[config.mk]
export PLATFORM = asap7
export DESIGN_NAME = uart_rx_loader
export DESIGN_NICKNAME = d
export VERILOG_FILES = /design/src/rtl/uart_rx_loader.sv
export SDC_FILE = /design/constraint.sdc
export NUM_CORES = 1
export LEC_CHECK = 0
export ABC_AREA = 1
export CELL_PAD_IN_SITES_DETAIL_PLACEMENT = 1
export CELL_PAD_IN_SITES_GLOBAL_PLACEMENT = 2
export CORE_UTILIZATION = 39
export CORNER = BC
export DETAILED_ROUTE_END_ITERATION = 8
export DONT_BUFFER_PORTS = 1
export GPL_ROUTABILITY_DRIVEN = 0
export HOLD_SLACK_MARGIN = 2.0
export PLACE_DENSITY_LB_ADDON = 0.1
export SYNTH_ARGS = -nofsm -noshare
export SYNTH_HDL_FRONTEND = slang
export SYNTH_SLANG_ARGS = --single-unit
[constraint.sdc]
# times in ps, capacitances in fF
create_clock -name clk -period 210 [get_ports clk]
set_input_delay 21 -clock clk [delete_from_list [all_inputs] [get_ports clk]]
set_output_delay 21 -clock clk [all_outputs]
set_load 1 [all_outputs]
[src/rtl/uart_rx_loader.sv]
// rtl/uart_rx_loader.sv - 8N1 UART receiver packing 16-byte groups into 128-bit SDRAM writes
module uart_rx_loader #(
  parameter int          CLKS_PER_BIT    = 434,
  parameter logic [17:0] WORDS_PER_FRAME = 18'h9600
) (
  input  logic         clk,
  input  logic         rst_n,
  input  logic         RX,
  input  logic         start,
  input  logic [24:0]  base_addr,
  input  logic         ram_busy,
  output logic         wr_req,
  output logic [24:0]  wr_address,
  output logic [127:0] wr_data,
  output logic         done,
  output logic         frame_err,
  output logic         overflow,
  output logic         busy_led
);

  localparam logic [15:0] BIT_LAST  = 16'(CLKS_PER_BIT - 1);
  localparam logic [15:0] HALF_LAST = 16'(CLKS_PER_BIT / 2 - 1);

  typedef enum logic [1:0] {RX_IDLE, RX_START, RX_DATA, RX_STOP} rx_state_t;
  typedef enum logic [1:0] {IDLE, COLLECT, WRITE, DONE} ld_state_t;

  logic          rx_meta_q, rx_sync_q, rx_prev_q;
  rx_state_t     rx_state_q, rx_state_d;
  logic [15:0]   rx_cnt_q, rx_cnt_d;
  logic [2:0]    rx_bit_q, rx_bit_d;
  logic [7:0]    rx_shift_q, rx_shift_d;
  logic          byte_valid_q, byte_valid_d;
  logic          bad_stop_q, bad_stop_d;

  ld_state_t     ld_state_q, ld_state_d;
  logic          start_q;
  logic [3:0]    byte_idx_q, byte_idx_d;
  logic [17:0]   word_cnt_q, word_cnt_d;
  logic [127:0]  asm_q, asm_d;
  logic [127:0]  hold_q, hold_d;
  logic          pending_q, pending_d;
  logic [24:0]   addr_q, addr_d;
  logic          frame_err_q, frame_err_d;
  logic          overflow_q, overflow_d;
  logic          busy_q, busy_d;

  always_comb begin
    rx_state_d   = rx_state_q;
    rx_cnt_d     = rx_cnt_q + 16'd1;
    rx_bit_d     = rx_bit_q;
    rx_shift_d   = rx_shift_q;
    byte_valid_d = 1'b0;
    bad_stop_d   = 1'b0;
    case (rx_state_q)
      RX_IDLE: begin
        rx_cnt_d = 16'd0;
        if (rx_prev_q && !rx_sync_q) rx_state_d = RX_START;
      end
      RX_START: begin
        if (rx_cnt_q == HALF_LAST) begin
          rx_cnt_d   = 16'd0;
          rx_bit_d   = 3'd0;
          rx_state_d = rx_sync_q ? RX_IDLE : RX_DATA;
        end
      end
      RX_DATA: begin
        if (rx_cnt_q == BIT_LAST) begin
          rx_cnt_d   = 16'd0;
          rx_shift_d = {rx_sync_q, rx_shift_q[7:1]};
          rx_bit_d   = rx_bit_q + 3'd1;
          if (rx_bit_q == 3'd7) rx_state_d = RX_STOP;
        end
      end
      RX_STOP: begin
        if (rx_cnt_q == BIT_LAST) begin
          byte_valid_d = rx_sync_q;
          bad_stop_d   = !rx_sync_q;
          rx_state_d   = RX_IDLE;
        end
      end
      default: rx_state_d = RX_IDLE;
    endcase
  end

  // Request is gated combinationally so it fires on the first ram_busy=0 cycle.
  assign wr_req = (ld_state_q == WRITE) && pending_q && !ram_busy;

  always_comb begin
    ld_state_d  = ld_state_q;
    byte_idx_d  = byte_idx_q;
    word_cnt_d  = word_cnt_q;
    asm_d       = asm_q;
    hold_d      = hold_q;
    pending_d   = pending_q;
    addr_d      = addr_q;
    frame_err_d = frame_err_q || bad_stop_q;
    overflow_d  = overflow_q;
    busy_d      = busy_q;
    case (ld_state_q)
      IDLE: begin
        if (start && !start_q) begin
          addr_d      = base_addr;
          byte_idx_d  = 4'd0;
          word_cnt_d  = 18'd0;
          frame_err_d = 1'b0;
          overflow_d  = 1'b0;
          pending_d   = 1'b0;
          busy_d      = 1'b1;
          ld_state_d  = COLLECT;
        end
      end
      COLLECT, WRITE: begin
        if (wr_req) begin
          pending_d = 1'b0;
          addr_d    = addr_q + 25'd4;
        end
        if (byte_valid_q) begin
          asm_d[{byte_idx_q, 3'b000} +: 8] = rx_shift_q;
          byte_idx_d = byte_idx_q + 4'd1;
          if (byte_idx_q == 4'd15) begin
            // A word still waiting for the RAM cannot be replaced; the new one is lost.
            if (pending_q && !wr_req) begin
              overflow_d = 1'b1;
            end else begin
              hold_d     = {rx_shift_q, asm_q[119:0]};
              pending_d  = 1'b1;
              word_cnt_d = word_cnt_q + 18'd1;
            end
          end
        end
        if (wr_req && word_cnt_q == WORDS_PER_FRAME) begin
          pending_d  = 1'b0;
          ld_state_d = DONE;
        end else if (pending_d) begin
          ld_state_d = WRITE;
        end else begin
          ld_state_d = COLLECT;
        end
      end
      DONE: begin
        busy_d     = 1'b0;
        ld_state_d = IDLE;
      end
      default: ld_state_d = IDLE;
    endcase
  end

  always_ff @(posedge clk or negedge rst_n) begin
    if (!rst_n) begin
      rx_meta_q    <= 1'b1;
      rx_sync_q    <= 1'b1;
      rx_prev_q    <= 1'b1;
      rx_state_q   <= RX_IDLE;
      rx_cnt_q     <= 16'd0;
      rx_bit_q     <= 3'd0;
      rx_shift_q   <= 8'd0;
      byte_valid_q <= 1'b0;
      bad_stop_q   <= 1'b0;
      ld_state_q   <= IDLE;
      start_q      <= 1'b0;
      byte_idx_q   <= 4'd0;
      word_cnt_q   <= 18'd0;
      asm_q        <= 128'd0;
      hold_q       <= 128'd0;
      pending_q    <= 1'b0;
      addr_q       <= 25'd0;
      frame_err_q  <= 1'b0;
      overflow_q   <= 1'b0;
      busy_q       <= 1'b0;
    end else begin
      rx_meta_q    <= RX;
      rx_sync_q    <= rx_meta_q;
      rx_prev_q    <= rx_sync_q;
      rx_state_q   <= rx_state_d;
      rx_cnt_q     <= rx_cnt_d;
      rx_bit_q     <= rx_bit_d;
      rx_shift_q   <= rx_shift_d;
      byte_valid_q <= byte_valid_d;
      bad_stop_q   <= bad_stop_d;
      ld_state_q   <= ld_state_d;
      start_q      <= start;
      byte_idx_q   <= byte_idx_d;
      word_cnt_q   <= word_cnt_d;
      asm_q        <= asm_d;
      hold_q       <= hold_d;
      pending_q    <= pending_d;
      addr_q       <= addr_d;
      frame_err_q  <= frame_err_d;
      overflow_q   <= overflow_d;
      busy_q       <= busy_d;
    end
  end

  assign wr_address = addr_q;
  assign wr_data    = hold_q;
  assign done       = (ld_state_q == DONE);
  assign frame_err  = frame_err_q;
  assign overflow   = overflow_q;
  assign busy_led   = !busy_q;

endmodule
Word level (Yosys, flattened, before mapping):

Index checks and enable logic that the tools add are counted.

* add/sub/neg operators: 6
* equal/unequal tests: 22
* shift operators: 2
* muxes and demuxes: 49
* bitwise gates (word level): 1
* reductions and logical operators: 29

Operator list (count)
* bitwise mux 128 bit: 1
* variable shift 8 x 9 -> 128 bit (first input constant): 1
* variable part select 8 x 9 -> 128 bit: 1
* two-way mux 18 bit: 4
* two-way mux 25 bit: 2
* one-hot mux 25 bit (2 select lines): 1
* one-hot mux 16 bit (3 select lines): 1
* one-hot mux 18 bit (2 select lines): 1
* two-way mux 16 bit: 2
* adder 25 x 3 -> 25 bit (second input constant): 1
* inequality test 2 bit (second input constant): 11
* adder 18 x 1 -> 18 bit (second input constant): 1
* == test 18 x 16 -> 1 bit (second input constant): 1
* two-way mux 2 bit: 9
* two-way mux 1 bit: 17
* adder 16 x 1 -> 16 bit (second input constant): 1
* == test 16 x 8 -> 1 bit (second input constant): 1
* == test 16 x 9 -> 1 bit (second input constant): 1
* AND reduction 5 bit: 3
* negator 7 -> 9 bit: 1
* AND reduction 3 bit: 3
* == test 2 bit (second input constant): 4
* two-way mux 4 bit: 2
* one-hot mux 2 bit (4 select lines): 1
* other kinds (19): 38

* register bits: 344
* input bits: 30
* output and inout port bits: 158
* word-level logic and storage cells: 129

Depth between registers and ports, before layout:

Gate-level depths: netlist of the first run.

* depth after elaboration: 12
* gate-level depth with buffers: 11
* depth with buffers taken out: 9

Worst setup path before layout of the first run:

Ideal clock, no wire load.

* path kind: register to register
* from: register byte_idx_q[0]
* to: register asm_q[15]
* arrival time: 201.7 ps
* slack: -6.9 ps
* cell stages (with the launch flop): 11
* buffers on the path: 2
* path through: DFFASRHQNx1 -> AND2x4 -> AND3x1 -> BUFx6f -> NOR2x2 -> NAND2x2 -> INVx4 -> NAND2x2 -> BUFx12f -> NAND2x1 -> OAI21x1

* word-level cells in the longest chain between the ends: 3

Ends and longest elaborated chain
* start: declaration: RTL line 37 `logic [3:0] byte_idx_q, byte_idx_d;`
* start signal: assignment: RTL line 182 `byte_idx_q <= byte_idx_d;`
* negator 7 -> 9 bit (*): RTL line 118 `asm_d[{byte_idx_q, 3'b000} +: 8] = rx_shift_q;`
* variable part select 8 x 9 -> 128 bit or variable shift 8 x 9 -> 128 bit (tied branches): RTL line 118
* bitwise mux 128 bit (*): RTL line 118
* end signal: assignment: RTL line 184 `asm_q <= asm_d;`
* end: declaration: RTL line 39 `logic [127:0] asm_q, asm_d;`

Mark *: on every way between the ends. The rest lies on a longest branch, timed or not.
A chain may end at the register's enable or synchronous reset.

Worst setup path in the final report of the first run:

* from: register ld_state_q[1]
* to: register hold_q[92], in the netlist wr_data[92]

* word-level cells in the longest chain between the ends: 7

Ends and longest elaborated chain
* start: declaration: RTL line 35 `ld_state_t ld_state_q, ld_state_d;`
* start signal: assignment: RTL line 180 `ld_state_q <= ld_state_d;`
* == test 2 bit: RTL line 86, 99
* logical AND 1 bit (2 in series): RTL line 86 `assign wr_req = (ld_state_q == WRITE) && pending_q && !ram_busy;`
* zero test 1 bit: RTL line 122 `if (pending_q && !wr_req) begin`
* logical AND 1 bit: RTL line 122
* inverter 1 bit (no line)
* AND reduction 4 bit (no line) (*)
* end signal: assignment: RTL line 185 `hold_q <= hold_d;`
* end: declaration: RTL line 40 `logic [127:0] hold_q, hold_d;`

Marked as above.

==> metrics.txt, run 1 <==
DRC errors left 0; Syn Std Cell Area 240.8 µm²; P per Cell Area 18320 nW/µm²; Clock Skew 7.959 ps; outcome finished, violations left; sw frac 36.68%; Max Root-Sink Buffers 3; main combinational cell family by area after synthesis simple AND/OR/NAND/NOR gates; critical path peak fanout 6; largest net degree at the start of global routing 196; commonest non-fill, non-tap cells in the layout DFFASRHQNx1 (336), TIEHIx1 (336), INVx1 (273); synthesized instance count 1645; number of global-route vias before repair 14820; IO Pins 188; max-cap viol count 0; post-synthesis simple-gate area fraction 20.48%; WP data required 266 ps; Vias per Instance 6.651; register share of total power 36.2%; GR Util All Layers 9.168%; Detailed Routing Iterations Pass 1 3; #FFs+latches synth 336; first-pass GRT wire length 8.542 mm; die area 720.8 µm²; unrepaired setup endpoints after global routing true; antenna cells 0; H-Tree Depth 1; P_leak 168.0 nW; Worst setup SP type flip-flop; Avg Inst Size Synth 0.1464 µm²; Horiz. Die Dim 26.85 µm; buffers added on ports 0; layout cell share with drive strength beyond 1 25.74%; drt total wl 5.774 mm; f_max 4616 MHz; Max Slew Vio Count 0; clock-pin transition on the worst setup and hold timing paths 14 ps; Final Hold Fails 0; DP HPWL 3.889 mm; die height 26.85 µm; worst slew pin tran 270.4 ps; worst-case vdd ir drop 6.922 mV; register area share after synthesis 52.90%; Slew headroom 15.51%; CP Capture Type flip-flop; worst min path class primary input to flip-flop; Final Power 5.440 mW; fin nets 2273; GRT overflow 0; Crit. Startpoint ld_state_q[1]; worst-skew pair later-pin latency 74 ps; r2r startpoint ld_state_q[1]; CTS Buf Count 20; placed cells 2211; Crit path arrival time 273 ps; row cnt 91; drt first-iter violations 382; Period minus WS final 216.6 ps; P_sw 1.996 mW; post-synthesis compound-gate area fraction 16.91%; clock network power share 34.6%; ys flop type DFFASRHQNx1; Synth warnings 1; Clock Sinks 336; failing checks setup timing; XOR/XNOR Fraction of Synth Area 1.199%; Final WS setup -6.619 ps; TritonCTS clock tree done; antenna viol nets, final 0; Tcrit/Tclk final 103.2%; asr flop ratio synth 100.0%; Finished Layout Cells 2439; Fin Hold WS 8.613 ps; area grow syn2layout 23.31%; final setup fails 38; P_int 3.445 mW; kind of critical path flip-flop to flip-flop; total vias in the final route 16220; WL/cell 2.367 µm; setup tns final -74.41 ps; Logic pwr share 29.3%; Core ar. 609.0 µm²; initial core utilization 39.54%; Yosys cell types 40; CTS root buf BUFx8; min-delay src RX; post-place setup slack -14.87 ps; Adder-Cell Fraction of Synth Area 0%
[cell usage after synthesis (9+ instances only)]
library cell	count	share of area, %
AOI21x1	27	1.3
OA21x2	96	4.1
NAND2x2	9	0.54
OR4x1	9	0.38
DFFASRHQNx1	336	53
NOR2x1	233	8.5
BUFx3	20	0.73
AO21x1	174	6.3
NAND2x1	164	6.0
BUFx4f	10	0.48
AND3x1	38	1.4
BUFx6f	12	0.73
OR2x2	10	0.36
INVx1	274	5.0
OAI21x1	77	3.7
NAND3x1	16	1.1
XOR2x2	14	0.93
BUFx2	35	1.1
AND2x2	23	0.84
[path summary, 6_finish.rpt]
check | end | slack (ps) | cells after the start
min in group asynchronous | wr_address[3] | 14 | 6
hold / removal | rx_meta_q | 9 | 6
setup / recovery | wr_data[92] | -7 | 7
hold reg to reg | rx_sync_q | 31 | 1
setup reg to reg | wr_data[92] | -7 | 7
max in group asynchronous | wr_data[96] | 71 | 8
[layout make-up]
class                           count  area (µm²)
Inverter                          281       12.48
Clock inverter                      7       1.123
Tie cell                          336       14.70
Timing Repair Buffer              319       32.59
Tap cell                          182       5.307
Clock buffer                       29       7.159
Fill cell                        3956       312.1
Multi-Input combinational cell    949       96.18
Sequential cell                   336       127.4
[what timing repair did]
| action | CTS | global route |
|---|---|---|
| setup endpoints to repair | 136 | 185 |
| endpoints found under the hold margin | 180 | 2 |
| pin swaps | 6 | 17 |
| gates cloned | 4 | 19 |
| setup buffers | 6 | 27 |
| hold buffers | 134 | 1 |
| resized for setup | 12 | 77 |
[power groups by stage]
stage                     logic, mW  clock network (mW)  registers, mW
after global routing           1.67                1.98           1.98
after floorplan                1.07                   0           2.01
after CTS                      1.52                1.92           1.97
after global placement         1.39                   0           2.01
after detailed placement       1.40                   0           2.01
final                          1.59                1.88           1.97
[per-layer routing]
layer / vias to the layer above / wire length, µm / global-route usage (%) / part of all wire, %
M1: 5972 / - / - / -
M4: 128 / 352 / 2.294 / 6.1
M7: - / 0 / 0 / 0
M3: 582 / 2881 / 18.97 / 50
M2: 9541 / 2410 / 22.06 / 42
M5: 0 / 129 / 1.367 / 2.2
M6: 0 / 0 / 0 / 0
[sequential cells by signal (all words and copies together) (netlist names), 2 cells and up]
register    count
rx_cnt_q       16
word_cnt_q     18
rx_bit_q        3
wr_data       128
ld_state_q      2
rx_state_q      2
byte_idx_q      4
wr_address     25
rx_shift_q      8
asm_q         120
[critical path, stage by stage (launching register included)]
cell         delay [ps]
DFFASRHQNx1          52
XNOR2x2              32
INVx3                12
AND3x4               28
BUFx6f               19
BUFx24               19
NAND2x2              10
OA21x2               17
[through the flow]
| step | utilization [%] | area (µm²) |
|---|---|---|
| floorplan | - | 256.7 |
| global placement | 43.99 | 267.9 |
| detailed placement | 43.99 | 267.9 |
| CTS | 47.23 | 287.6 |
| global route | 48.75 | 296.9 |
| finish | 48.75 | 296.9 |
[cells by family (layout without fill, tap and decap cells)]
family                    after synthesis  in the layout
xor gates and xnor gates               18             18
and+or+nand+nor                       529            531
other                                   1            336
buffers and inverters                 361            636
AOI/OAI and AO/OA                     400            400
DFF                                   336            336
(Power assumes the default switching activity.)
==> run 2: changes to the inputs <==
==> constraint.sdc (replaced) <==
# times in ps, capacitances in fF
create_clock -name clk -period 210 [get_ports clk]
set_input_delay 10.5 -clock clk [delete_from_list [all_inputs] [get_ports clk]]
set_output_delay 10.5 -clock clk [all_outputs]
set_load 1 [all_outputs]
==> metrics.txt, run 2 (synthesis results as in run 1) <==
TritonCTS clock tree done; number of global-route vias before repair 15020; antenna viol nets, final 0; M3 Use GR 19.21%; critical path peak fanout 32; grt M4 use 2.373%; total vias in the final route 16400; Max Root-Sink Buffers 3; kind of critical path flip-flop to flip-flop; DP HPWL 3.889 mm; CP Capture Type flip-flop; area grow syn2layout 24.26%; GR Util All Layers 9.299%; Detailed Routing Iterations Pass 1 3; antenna cells 0; buffers added on ports 0; outcome finished, violations left; GRT overflow 0; setup tns final -128.8 ps; worst slew pin tran 206.4 ps; crit path cell chain XNOR2x2 -> INVx3 -> BUFx10 -> NOR2x1 -> OAI21x1 -> BUFx2 -> OA21x2; initial core utilization 39.54%; Clock Sinks 336; P_leak 169.6 nW; Critical Path Max Stage Delay 52 ps; Worst setup SP type flip-flop; GR Layer Usage M2 22.25%; worst min path class primary input to asynchronous set/reset pin; CTS Buf Count 20; max reg flops 128; Final WS setup -17.73 ps; Horiz. Die Dim 26.85 µm; worst-case vdd ir drop 6.981 mV; f_max 4391 MHz; Clock Skew 7.558 ps; Slew headroom 35.49%; gr busiest metal M2; CTS root buf BUFx8; drt first-iter violations 349; commonest non-fill, non-tap cells in the layout DFFASRHQNx1 (336), TIEHIx1 (336), INVx1 (273); die height 26.85 µm; Period minus WS final 227.7 ps; final setup fails 53; layout cell share with drive strength beyond 1 26.77%; Vias per Instance 6.644; unrepaired setup endpoints after global routing true; first-pass GRT wire length 8.669 mm; H-Tree Depth 1; Core ar. 609.0 µm²; fin nets 2302; Final Hold Fails 0; max-cap viol count 0; worst-skew pair later-pin latency 72 ps; failing checks setup timing; post-place setup slack -14.87 ps; Crit path arrival time 285 ps; Final Power 5.460 mW; IO Pins 188; largest net degree at the start of global routing 196; WL/cell 2.363 µm; Tcrit/Tclk final 108.4%; clock-pin transition on the worst setup and hold timing paths 13 ps; P per Cell Area 18250 nW/µm²; die area 720.8 µm²; row cnt 91; WP data required 267 ps; DRC errors left 0; drt total wl 5.833 mm; Max Slew Vio Count 0; slowest CP cell DFFASRHQNx1
-- run 2: changes by cell type in the layout (fill, tap and decap cells not counted), moves of 2 or more --
cell | before | now
NAND2x1 | 134 | 131
BUFx2 | 143 | 172
BUFx4f | 11 | 9
NAND2x2 | 40 | 43
-- run 2: timing repair --
action / in CTS / in global routing
hold buffers: 164 / 1
endpoints found under the hold margin: 191 / 8
pin swaps: 6 / 19
setup endpoints to repair: 136 / 185
gates resized for setup: 12 / 77
setup buffers: 6 / 26
cloned: 4 / 18
-- run 2: area by class of cell --
type	count	area [µm²]
flip-flops and latches	336	127.4
tie cells	336	14.70
fillers	3974	309.8
clock buffers	29	7.159
clock inverters	7	1.123
well taps	182	5.307
repair buffers	348	34.72
multi-input cells	949	96.34
inverters	281	12.48
-- run 2: metal layers --
metal  vias to the layer above  share of wire (%)  wire length [µm]
M1                        6030                  -                 -
M7                           -                  0                 0
M5                           0                2.4               139
M2                        9621                 42              2434
M6                           0                  0                 0
M4                         143                6.2               359
M3                         604                 50              2899
-- run 2: worst max-delay path, delay by kind of cell (launching register included) --
family          cells  cell delay [ps]
simple gates        1               19
compound gates      2               29
flops               1               52
xor+xnor            1               37
buf+inv             3               49
-- run 2: worst paths after layout --
kind | start | end | slack (ps) | depth (start not counted)
worst max-delay path | ld_state_q[1] | wr_address[9] | -18 | 7
worst min-delay path | rst_n | wr_address[3] | 7 | 6
worst max register to register | ld_state_q[1] | wr_address[9] | -18 | 7
worst min register to register | rx_meta_q | rx_sync_q | 31 | 1
max in group asynchronous | rst_n | wr_data[96] | 75 | 8
min in group clk | base_addr[17] | wr_address[17] | 9 | 8
-- run 2: power by group --
part	switching [mW]	internal, mW
sequential	0.167	1.80
clock	0.907	0.975
combinational	0.929	0.681
-- run 2: through the flow --
stage / cell area (µm²) / hold slack [ps] / util, % / instances
after floorplan: 256.7 / -15.29 / - / 1980
after CTS: 289.8 / 2.942 / 47.59 / 2421
after global routing: 299.2 / 2.896 / 49.13 / 2468
final: 299.2 / 6.897 / 49.13 / 2468
after global placement: 267.9 / -5.925 / 43.99 / 2211
after detailed placement: 267.9 / -6.008 / 43.99 / 2211
==> run 3: changes to the inputs <==
Settings changed: BUFFER_PORTS_ARGS from default to -buffer_cell BUFx4_ASAP7_75t_R, CORE_UTILIZATION 39 to 37, DONT_BUFFER_PORTS 1 to default.
==> metrics.txt, run 3 (synthesis results as in run 1) <==
GR Util All Layers 8.984%; slowest CP cell DFFASRHQNx1; setup tns final -227.1 ps; Crit path arrival time 275 ps; drt total wl 5.866 mm; clock-pin transition on the worst setup and hold timing paths 15 ps; gr busiest metal M2; Final Hold Fails 0; Slew headroom 40.45%; Period minus WS final 222.1 ps; M3 wire len 3.005 mm; antenna viol nets, final 0; TritonCTS clock tree done; DRC errors left 0; area grow syn2layout 31.99%; M3 Use GR 19.31%; largest net degree at the start of global routing 46; Worst setup SP type flip-flop; CTS Buf Count 19; final setup fails 81; kind of critical path flip-flop to flip-flop; Horiz. Die Dim 27.51 µm; Clock Skew 7.780 ps; commonest non-fill, non-tap cells in the layout DFFASRHQNx1 (336), TIEHIx1 (336), INVx1 (273); worst-case vdd ir drop 7.303 mV; Tcrit/Tclk final 105.7%; CP Capture Type flip-flop; max reg flops 128; Final Power 5.514 mW; M4 Routed Length 352 µm; Max Slew Vio Count 0; total vias in the final route 16860; IO Pins 188; WP data required 263 ps; Core ar. 645.5 µm²; Crit path top cell by count AOI21x1; initial core utilization 37.30%; die area 756.8 µm²; f_max 4503 MHz; Clock Sinks 336; worst-skew pair later-pin latency 70 ps; antenna cells 0; GR Layer Usage M2 21.37%; Detailed Routing Iterations Pass 1 3; wl on M2 2.378 mm; Vias per Instance 6.335; number of global-route vias before repair 15750; grt M4 use 1.549%; outcome finished, violations left; max-cap viol count 0; post-place setup slack -6.835 ps; CP top delay family flip-flops; die height 27.51 µm; worst min path class primary input to flip-flop; unrepaired setup endpoints after global routing true; buffers added on ports 187; crit path cell chain XNOR2x2 -> INVx2 -> BUFx10 -> OR2x2 -> BUFx2 -> AOI21x1 -> AOI21x1; dpl cell area 289.6 µm²; first-pass GRT wire length 8.785 mm; layout cell share with drive strength beyond 1 31.37%; WL/cell 2.204 µm; DP HPWL 4.148 mm; P per Cell Area 17350 nW/µm²; failing checks setup timing; Final WS setup -12.07 ps; Max Root-Sink Buffers 3; worst path bufs/invs 3; H-Tree Depth 1; P_leak 193.3 nW; drt first-iter violations 375; GRT overflow 0; Finished Cell Area 317.8 µm²; row cnt 94; worst slew pin tran 190.6 ps; fin nets 2445; CTS root buf BUFx8; Critical Path Max Stage Delay 52 ps; critical path peak fanout 32
run 3: changes by cell type in the layout (fill, tap and decap cells not counted), moves of 5 or more:
cell	change
BUFx12f	+18
NOR2x1	-10
BUFx4	+184
BUFx2	-53
NOR2x2	+11
BUFx24	-5
run 3: stage by stage:
stage          cells  hold slack (ps)  util [%]
2_1_floorplan   1980           -15.29         -
3_3_place_gp    2466            16.81     44.87
3_5_place_dp    2466            16.64     44.87
4_1_cts         2619            2.306     47.60
5_1_grt         2662            6.276     49.23
6_report        2662            7.072     49.23
run 3: power breakdown:
group | switching [mW] | internal [mW] | leakage (nW) | total, mW
clock network | 0.882 | 0.930 | 7.22 | 1.81
logic | 0.928 | 0.805 | 150 | 1.73
registers | 0.171 | 1.80 | 35.9 | 1.97
total | 1.98 | 3.53 | 193 | 5.51
run 3: layout make-up:
class / instances / area, µm²
Fill cell: 4312 / 327.7
Sequential cell: 336 / 127.4
Multi-Input combinational cell: 948 / 97.06
Timing Repair Buffer: 493 / 51.47
Tie cell: 336 / 14.70
Inverter: 281 / 12.48
Tap cell: 236 / 6.882
Clock buffer: 25 / 6.780
Clock inverter: 7 / 1.079
run 3: what timing repair did:
action	CTS	global route
gates cloned	0	14
pin swaps	3	22
setup buffers	6	30
endpoints found under the setup margin	177	228
gates resized for setup	13	114
hold buffers	115	0
endpoints found under the hold margin	351	0
run 3: final timing paths:
check | start | end | slack (ps) | depth (start not counted)
hold / removal | base_addr[13] | wr_address[13] | 7 | 7
setup reg to reg | ld_state_q[1] | wr_address[20] | -12 | 7
setup / recovery | ld_state_q[1] | wr_address[20] | -12 | 7
max in group asynchronous | rst_n | rx_sync_q | 53 | 7
hold reg to reg | rx_meta_q | rx_sync_q | 31 | 1
min in group asynchronous | rst_n | wr_data[77] | 13 | 6
run 3: metal layers:
layer / share of wire, % / vias to the layer above
M1: - / 6312
M2: 41 / 9778
M3: 51 / 644
M4: 6.0 / 129
M5: 2.2 / 0
M6: 0 / 0
M7: 0 / -
run 3: worst min-delay path, cell delays in order:
cell and delay, ps:
BUFx2 10, BUFx4 17, BUFx2 13, NOR2x1 7, AO21x1 11, NOR2x1 7
AO21x1 12
